===== config.mk =====
export PLATFORM = asap7
export DESIGN_NAME = pipelined_adder
export DESIGN_NICKNAME = d
export VERILOG_FILES = /design/src/rtl/pipelined_adder.sv
export SDC_FILE = /design/constraint.sdc
export NUM_CORES = 1
export LEC_CHECK = 0
export BUFFER_PORTS_ARGS = -buffer_cell BUFx4_ASAP7_75t_R
export CAP_MARGIN = 20
export CORE_AREA = 1 1 9.9 10.1
export CORNER = WC
export DETAILED_ROUTE_END_ITERATION = 10
export DIE_AREA = 0 0 10.9 11.1
export HOLD_SLACK_MARGIN = 8.0
export PLACE_DENSITY = 0.79
export SLEW_MARGIN = 15
export SYNTH_ARGS = -nofsm -noshare
export SYNTH_HDL_FRONTEND = slang
export SYNTH_SLANG_ARGS = --single-unit

===== constraint.sdc =====
# times in ps, capacitances in fF
create_clock -name clk -period 1957 [get_ports clk]
set_input_delay 587.1 -clock clk [delete_from_list [all_inputs] [get_ports clk]]
set_output_delay 587.1 -clock clk [all_outputs]
set_load 3 [all_outputs]

===== src/rtl/pipelined_adder.sv =====
// -----------------------------------------------------------------------------
// pipelined_adder
//
// Parametrised add/subtract unit with the WIDTH-bit carry chain split into
// STAGES registered segments of SEG = WIDTH/STAGES bits. It produces NZCV flags
// and can saturate signed results. Valid/ready handshakes on both sides let the
// unit stall in place.
//
// Parameters
//   WIDTH   operand/result width; must be divisible by STAGES
//   STAGES  pipeline depth (= latency) and number of carry segments, 1..WIDTH
//
// Ports
//   clk        in   rising-edge clock
//   rst        in   asynchronous active-high reset
//   in_valid   in   operand set present
//   in_ready   out  operands accepted this cycle (= pipeline may advance)
//   a, b       in   operands, WIDTH bits
//   op         in   00 ADD, 01 SUB, 10 ADC, 11 SBB
//   cin        in   carry-in for ADC/SBB, ignored for ADD/SUB
//   sat        in   1 = saturate the signed result on overflow
//   out_valid  out  result/flags valid
//   out_ready  in   consumer takes the result this cycle
//   result     out  sum/difference, WIDTH bits
//   flag_n     out  result MSB
//   flag_z     out  result == 0
//   flag_c     out  carry out of MSB (1 = no borrow for subtraction)
//   flag_v     out  signed overflow of the unsaturated sum
// -----------------------------------------------------------------------------
module pipelined_adder #(
    parameter int WIDTH  = 16,
    parameter int STAGES = 2
) (
    input  logic             clk,
    input  logic             rst,
    input  logic             in_valid,
    output logic             in_ready,
    input  logic [WIDTH-1:0] a,
    input  logic [WIDTH-1:0] b,
    input  logic [1:0]       op,
    input  logic             cin,
    input  logic             sat,
    output logic             out_valid,
    input  logic             out_ready,
    output logic [WIDTH-1:0] result,
    output logic             flag_n,
    output logic             flag_z,
    output logic             flag_c,
    output logic             flag_v
);

    localparam int SEG = WIDTH / STAGES;
    localparam int MSB = WIDTH - 1;

    typedef enum logic [1:0] {
        OP_ADD = 2'b00,
        OP_SUB = 2'b01,
        OP_ADC = 2'b10,
        OP_SBB = 2'b11
    } op_e;

    // One pipeline slot. The operand vectors stay full width: upper segments
    // are the skewed operands still waiting to be added, and lower segments of
    // sum are completed result bits travelling towards the output.
    typedef struct packed {
        logic             vld;
        logic             sat;
        logic             c;      // carry into the next segment
        logic [WIDTH-1:0] a;
        logic [WIDTH-1:0] b;      // effective operand B'
        logic [WIDTH-1:0] sum;
    } stage_t;

    logic             r_out_valid;
    logic [WIDTH-1:0] r_result;
    logic             r_flag_n;
    logic             r_flag_z;
    logic             r_flag_c;
    logic             r_flag_v;

    logic             w_advance;
    logic [WIDTH-1:0] w_b_eff;
    logic             w_c0;
    stage_t           w_stg_in [STAGES];   // slot presented to stage k

    // The whole pipe moves as one; bubbles are kept during a stall.
    assign w_advance = !r_out_valid || out_ready;
    assign in_ready  = w_advance;

    // NOTE: defaults are assigned before the case so every path drives both
    // outputs and no latch is inferred.
    always_comb begin
        w_b_eff = b;
        w_c0    = 1'b0;
        unique case (op_e'(op))
            OP_ADD: begin
                w_b_eff = b;
                w_c0    = 1'b0;
            end
            OP_SUB: begin
                w_b_eff = ~b;
                w_c0    = 1'b1;
            end
            OP_ADC: begin
                w_b_eff = b;
                w_c0    = cin;
            end
            OP_SBB: begin
                w_b_eff = ~b;
                w_c0    = cin;
            end
        endcase
    end

    assign w_stg_in[0] = '{vld: in_valid, sat: sat, c: w_c0,
                           a: a, b: w_b_eff, sum: '0};

    for (genvar k = 0; k < STAGES; k++) begin : g_stage
        logic [SEG:0] w_seg;
        stage_t       w_out;

        // Segment k of the carry chain, fed by the carry registered by k-1.
        assign w_seg = {1'b0, w_stg_in[k].a[k*SEG +: SEG]}
                     + {1'b0, w_stg_in[k].b[k*SEG +: SEG]}
                     + {{SEG{1'b0}}, w_stg_in[k].c};

        always_comb begin
            w_out                  = w_stg_in[k];
            w_out.sum[k*SEG +: SEG] = w_seg[SEG-1:0];
            w_out.c                = w_seg[SEG];
        end

        if (k < STAGES - 1) begin : g_reg
            stage_t r_stg;

            // NOTE: sequential state uses non-blocking assignments so every
            // register samples the pre-edge value of its neighbours. The slot
            // payload is reset along with the valid bit so bubbles carry
            // deterministic contents.
            always_ff @(posedge clk or posedge rst) begin
                if (rst) begin
                    r_stg <= '0;
                end else if (w_advance) begin
                    r_stg <= w_out;
                end
            end

            assign w_stg_in[k+1] = r_stg;
        end else begin : g_out
            logic             w_ovf;
            logic [WIDTH-1:0] w_res;

            // Overflow of a + B' + c0: operands agree in sign, sum does not.
            assign w_ovf = (w_out.a[MSB] == w_out.b[MSB])
                        && (w_out.sum[MSB] != w_out.a[MSB]);

            // Positive overflow is only possible with a >= 0, so a's sign
            // selects the clamp value.
            always_comb begin
                w_res = w_out.sum;
                if (w_out.sat && w_ovf) begin
                    w_res = w_out.a[MSB] ? {1'b1, {(WIDTH-1){1'b0}}}
                                         : {1'b0, {(WIDTH-1){1'b1}}};
                end
            end

            // Data registers load only with a valid op so the last result
            // stays put after out_valid drops.
            always_ff @(posedge clk or posedge rst) begin
                if (rst) begin
                    r_out_valid <= 1'b0;
                    r_result    <= '0;
                    r_flag_n    <= 1'b0;
                    r_flag_z    <= 1'b0;
                    r_flag_c    <= 1'b0;
                    r_flag_v    <= 1'b0;
                end else if (w_advance) begin
                    r_out_valid <= w_out.vld;
                    if (w_out.vld) begin
                        r_result <= w_res;
                        r_flag_n <= w_res[MSB];
                        r_flag_z <= (w_res == '0);
                        r_flag_c <= w_out.c;
                        r_flag_v <= w_ovf;
                    end
                end
            end
        end
    end

    assign out_valid = r_out_valid;
    assign result    = r_result;
    assign flag_n    = r_flag_n;
    assign flag_z    = r_flag_z;
    assign flag_c    = r_flag_c;
    assign flag_v    = r_flag_v;

endmodule

# --- After elaboration in Yosys (flattened, before gate mapping) ---
# Cells that the tools add are included.
# W data, S select, Z words.
classes:
  bitwise: 1
  n_reduce_logical: 10
  n_mux: 4
  n_eq_ne: 5
  addsub: 4
op_table:
  columns: ["cell", "count"]
  rows:
  - ["$mux W16", 2]
  - ["$pmux W16 S2", 1]
  - ["$add A8 B8 Y9", 2]
  - ["$add A9 B1 Y9", 2]
  - ["$logic_not A16 Y1", 1]
  - ["$not A16 Y16", 1]
  - ["$reduce_or A2 Y1", 3]
  - ["$eq A2 B2 Y1 const B", 2]
  - ["$pmux W1 S3", 1]
  - ["$eq A2 B1 Y1 const B", 1]
  - ["$logic_and A1 B1 Y1", 2]
  - ["$logic_not A2 Y1", 1]
  - ["$reduce_and A2 Y1", 1]
  - ["$eq A1 B1 Y1", 1]
  - ["$logic_not A1 Y1", 1]
  - ["$logic_or A1 B1 Y1", 1]
  - ["$ne A1 B1 Y1", 1]
word_totals:
  regBits: 64
  input_bits: 40
  word_cells: 36

# --- Depth between registers and ports, before layout ---
# Gate-level depths: netlist of the first run.
logic_depth:
  word_depth: 7
  depth_mapped: 14

# --- Worst setup path before layout of the first run ---
# OpenSTA, ideal clock, no wires.
synth_timing:
  kind: "input port to output port"
  from: "input out_ready"
  to: "output in_ready"
  t_arrival_ps: 751.3
  required_time_ps: 1369.9
  setup_slack_ps: 618.6
  cell_stages: 3
  path_cell_list: "NOR2x1 INVx1 BUFx2"
synth_between:
  elab_chain_cells: 1
synth_lines:
  columns: ["element", "line", "source"]
  rows:
  - ["start, declared", "44", "input logic out_ready,"]
  - ["$logic_or A1 B1 Y1", "87", "assign w_advance = !r_out_valid || out_ready;"]
  - ["end, declared", "37", "output logic in_ready,"]
# No other way between the ends.

# --- Final worst setup path of the first run ---
# Same ends and word-level chain as after synthesis.

==> metrics.md, run 1 <==
| Metric | Value |
|---|---|
| CTS tree | `done` |
| Leak | `~470 nW` |
| Seq cells post-synth | `47` |
| Cell area after synthesis | `42.6 sq um` |
| Pre-Repair DR Iteration Count | `3` |
| GRT Total Usage | `7.35%` |
| Vias in the first global route | `around 2,600` |
| Fin cells | `449` |
| Clock-pin slew on the worst setup and hold paths | `between 60 and 70 ps` |
| Fin crit period | `~1400 ps` |
| Most frequent cells in the layout | `61 x BUFx4, 47 x DFFASRHQNx1, 47 x TIEHIx1` |
| Total grt overflow | `0` |
| Status | `complete, no violations` |
| Placed cell areas | `approximately 51 sq um` |
| Crit-path cells | `BUFx4, NOR2x1, INVx2, BUFx4` |
| Layout area overhead | `22.1%` |
| Clock skew | `8.88 ps` |
| WS Path Type | `in2out` |
| Post-DRT Antenna Nets | `0` |
| Vias per inst | `5.83` |
| Syn_area_per_cell | `0.151 sq um` |
| Dominant cell type by area after synthesis | `DFFASRHQNx1` |
| Area contributors post-synth | `DFFASRHQNx1 42%, AO21x1 8.4%, XOR2x2 6.0%` |
| Worst-Margin Slew | `243 ps` |
| Post-route cell area | `52.0 sq um` |
| Hold crit path type | `reg2reg` |
| Seq/Total Area, Yosys | `41.8%` |
| Startpoint types | `input port` |
| Hold buffers post-CTS | `0` |
| Core Box Area | `78.9 sq um` |
| Die height | `11.1 um` |
| # nets final | `approximately 430` |
| Share of the synthesized area in the top cell type | `41.8%` |
| Synth Instances | `282` |
| Skew-Pair Late Insertion Delay | `84 ps` |
| Placed insts | `441` |
| Share of layout cells above drive strength 1 | `36.0%` |
| First-pass GRT wire length | `between 1000 and 1500 um` |
| Num CTS Buffers | `5` |
| Setup violations, final | `0` |
| Routed WL | `664 um` |
| RePlAce Congestion | `approximately 0.55` |
| Via count | `around 2,600` |
| Die area | `121 sq um` |
| Max Fanout on Critical Path | `13` |
| CP arrival | `837 ps` |
| Synth unique cells | `31` |
| Max Fclk | `0.702 GHz` |
| Final Hold Viols | `0` |
| DR DRC count | `0` |
| Worst EP required | `1370 ps` |
| # resized after CTS | `0` |
| Detailed Place HPWL | `550 um` |
| CTS Buffer Depth | `2` |
| H-tree depth | `2` |
| Max-slew headroom | `24.2%` |
| Die X | `around 11 um` |
| Clock sinks | `47` |
| Final Max Tran Viols | `0` |
| Ys Warns | `1` |
| TNS Setup | `0 ps` |
| Max-cap violations | `0` |
| IO Pins | `62` |
| Initial DRC count | `70` |
| Port buffer count | `61` |
| # diodes | `0` |
| Unrepaired setup endpoints after global routing | `no` |
| Drt wl/cell | `1.48 um` |
| CP endpoint kind | `output port` |
| Postcts setup bufs | `0` |
| Most common cell after layout, fill and taps aside | `BUFx4` |
| Slowest cell on crit path | `NOR2x1` |
| Initial Util | `54.0%` |
| Worst VDD drop | `between 500 and 600 uV` |
| FP Rows | `33` |
| Clock Tree Root | `BUFx2` |
| Final period utilization | `~73%` |
| Critical Path Most Common Cell | `BUFx4` |
| Largest net degree at the start of global routing | `38` |
| Max stage delay on crit path | `74 ps` |
| Power per cell area | `between 1500 and 2000 mW/mm^2` |
metal layers:
metal	wire (um)	GRT usage [%]	part of all wire, %	vias to the layer above
M1	-	-	-	1054
M2	250	15.9	38	1406
M3	332	14.9	50	127
M4	55	2.50	8.3	31
M5	26	2.64	3.9	0
M6	0	0	0	0
M7	0	0	0	-
cells by family after synthesis:
logic type | synth area share, %
xor+xnor | 11.0
compound gates | 21.4
simple gates | 12.2
flops | 41.8
buf+inv | 7.02
fa+ha+maj | 6.47
other cells | 0.103
cells in the mapped netlist, drive strengths merged:
cell type  number
AND5            1
AOI211         11
AO211           1
OAI21           2
FA              9
AO21           43
TIEHI           1
DFFASRHQN      47
INV            34
OR3             5
AND2           15
OA21            3
NAND2           4
AOI21          12
OAI22           2
OR2             4
AND3            3
AND4            3
XNOR2          11
XOR2           18
NOR2           22
AO32            1
MAJ             7
BUF            16
OA211           7
registers in the layout, indices dropped and copies added (netlist names):
register and cells:
result 16, flag_v 1, out_valid 1, g_stage.g_reg.r_stg 27
flag_c 1, flag_z 1
stage by stage:
stage	power, mW	setup WS (ps)	util (%)	hold slack, ps
finish	0.0864	533	65.9	82.7
global route	0.0899	522	65.9	84.7
CTS	0.0870	533	65.9	81.3
detailed placement	0.0776	535	65.2	83.5
global placement	0.0770	540	65.2	83.0
floorplan	0.0666	619	-	79.0
final timing paths:
path                                            start         end  slack, ps  cells after the start
max                                         out_ready    in_ready        533                      4
min                                        result[11]  result[11]         83                      1
max reg2reg                g_stage[0].g_reg.r_stg[40]  result[15]       1380                      8
min reg2reg                                result[11]  result[11]         83                      1
max in group asynchronous                         rst   out_valid       1248                      3
min in group asynchronous                         rst   result[4]        535                      2
area by class of cell:
class	count	area (sq um)
well taps	66	1.92
fillers	430	26.9
clock buffers	6	0.437
repair buffers	63	6.37
multi-input cells	184	21.7
clock inverters	2	0.146
inverters	34	1.52
tie cells	47	2.06
flip-flops and latches	47	17.8
power breakdown:
group	total [mW]	leakage [nW]	internal, mW	switching (mW)
clock network	0.00971	7.78	0.00281	0.00689
registers	0.0342	114	0.0291	0.00496
logic	0.0425	349	0.0223	0.0199
total	0.0864	470	0.0542	0.0317
worst max-delay path, delay by kind of cell:
kind	cells	cell delay, ps
buffers and inverters	3	175
AND/OR/NAND/NOR	1	74
Power figures use the tool's default switching activity.
==> run 2: changes to the inputs <==
--- a/config.mk
+++ b/config.mk
@@ -7,12 +7,12 @@
 export LEC_CHECK = 0
 export BUFFER_PORTS_ARGS = -buffer_cell BUFx4_ASAP7_75t_R
 export CAP_MARGIN = 20
-export CORE_AREA = 1 1 9.9 10.1
+export CORE_AREA = 1 1 10.3 10.5
 export CORNER = WC
 export DETAILED_ROUTE_END_ITERATION = 10
-export DIE_AREA = 0 0 10.9 11.1
+export DIE_AREA = 0 0 11.3 11.5
 export HOLD_SLACK_MARGIN = 8.0
-export PLACE_DENSITY = 0.79
+export PLACE_DENSITY = 0.77
 export SLEW_MARGIN = 15
 export SYNTH_ARGS = -nofsm -noshare
 export SYNTH_HDL_FRONTEND = slang
==> constraint.sdc (replaced) <==
# times in ps, capacitances in fF
create_clock -name clk -period 1190 [get_ports clk]
set_input_delay 357 -clock clk [delete_from_list [all_inputs] [get_ports clk]]
set_output_delay 357 -clock clk [all_outputs]
set_load 3 [all_outputs]
==> metrics.md, run 2 (same netlist as run 1, synthesis figures left out) <==
| Metric | Value |
|---|---|
| Status | `complete, no violations` |
| Postcts setup bufs | `0` |
| Die height | `roughly 12 um` |
| Most common cell after layout, fill and taps aside | `BUFx4` |
| Hold buffers post-CTS | `0` |
| DR DRC count | `0` |
| Wire length on M3 | `330 um` |
| Max-cap violations | `0` |
| IO Pins | `62` |
| Final period utilization | `82.1%` |
| Largest register FFs | `27` |
| Max Fclk | `around 1 GHz` |
| Post-DRT Antenna Nets | `0` |
| CP arrival | `620 ps` |
| Detailed Place HPWL | `560 um` |
| CTS Buffer Depth | `2` |
| Startpoint types | `input port` |
| Die area | `about 130 sq um` |
| Fin crit period | `977 ps` |
| Wire length on M2 | `249 um` |
| Clock-pin slew on the worst setup and hold paths | `61 ps` |
| Max-slew headroom | `between 30% and 40%` |
| Most flop-heavy register | `g_stage.g_reg.r_stg` |
| # diodes | `0` |
| Clock Tree Root | `BUFx2` |
| Fin cells | `between 400 and 500` |
| Post-route cell area | `52.3 sq um` |
| Total grt overflow | `0` |
| First-pass GRT wire length | `1180 um` |
| Share of layout cells above drive strength 1 | `36.0%` |
| Worst VDD drop | `between 1000 and 1500 uV` |
| # nets final | `431` |
| M4 wire length | `71 um` |
| WS Path Type | `in2out` |
| Layout area overhead | `22.8%` |
| Initial DRC count | `74` |
| Via count | `2,675` |
| Hold slack | `81.8 ps` |
| Routed WL | `681 um` |
| Final Max Tran Viols | `0` |
| Clock skew | `10.9 ps` |
| Leak | `476 nW` |
| Unrepaired setup endpoints after global routing | `no` |
| Skew-Pair Late Insertion Delay | `85 ps` |
| Final Hold Viols | `0` |
| Vias in the first global route | `2,636` |
| Clock sinks | `47` |
| Placed cell areas | `51.5 sq um` |
| Setup violations, final | `0` |
| Drt wl/cell | `about 1.5 um` |
| Num CTS Buffers | `5` |
| Pre-Repair DR Iteration Count | `4` |
| Core Box Area | `84.8 sq um` |
| Initial Util | `50.2%` |
| Placed insts | `443` |
| Vias per inst | `5.93` |
| Power Total | `0.146 mW` |
| FP Rows | `34` |
| # resized after CTS | `0` |
| Most frequent cells in the layout | `61 x BUFx4, 47 x DFFASRHQNx1, 47 x TIEHIx1` |
| RePlAce Congestion | `0.554` |
| Port buffer count | `61` |
| Worst EP required | `roughly 830 ps` |
| Max Fanout on Critical Path | `13` |
| GRT Total Usage | `6.89%` |
| Power per cell area | `2790 mW/mm^2` |
| H-tree depth | `2` |
| Largest net degree at the start of global routing | `35` |
| CTS tree | `done` |
| TNS Setup | `0 ps` |
| Die X | `11.3 um` |
| CP endpoint kind | `output port` |
| Hold crit path type | `reg2reg` |
| Worst-Margin Slew | `224 ps` |
==> run 2: layout make-up <==
class,instances,area [sq um]
inverters,34,1.52
well taps,68,1.98
tie cells,47,2.06
repair buffers,63,6.37
multi-input cells,184,21.7
flip-flops and latches,47,17.8
fillers,476,32.5
clock buffers,7,0.744
clock inverters,1,0.0729
==> run 2: layer usage <==
metal / track usage [%] / share of wire, % / up-vias
M7: 0 / 0 / -
M6: 0 / 0 / 0
M5: 2.41 / 4.3 / 0
M4: 2.53 / 10 / 29
M3: 13.4 / 48 / 147
M2: 15.6 / 37 / 1444
M1: - / - / 1055
==> run 2: final timing paths <==
kind	startpoint	endpoint	slack, ps	cells past startpoint
min in group asynchronous	rst	result[4]	305	2
setup reg to reg	g_stage[0].g_reg.r_stg[40]	result[15]	610	8
hold reg to reg	result[11]	result[11]	82	1
setup / recovery	out_ready	in_ready	213	4
max in group asynchronous	rst	g_stage[0].g_reg.r_stg[3]	714	3
hold / removal	result[11]	result[11]	82	1
==> run 2: critical path, stage by stage <==
cell and delay [ps]:
BUFx4 36, NOR2x1 73, INVx2 80, BUFx4 70
==> run 2: where the power goes <==
group	total [mW]	switching, mW	internal, mW
Clock	0.0200	0.0114	0.00866
Sequential	0.0561	0.00811	0.0479
Combinational	0.0696	0.0326	0.0366
==> run 2: per-stage QoR <==
step | worst slack [ps] | util, %
finish | 213 | 61.7
global route | 200 | 61.7
CTS | 214 | 61.7
detailed placement | 196 | 60.7
global placement | 216 | 60.7
floorplan | 165 | -
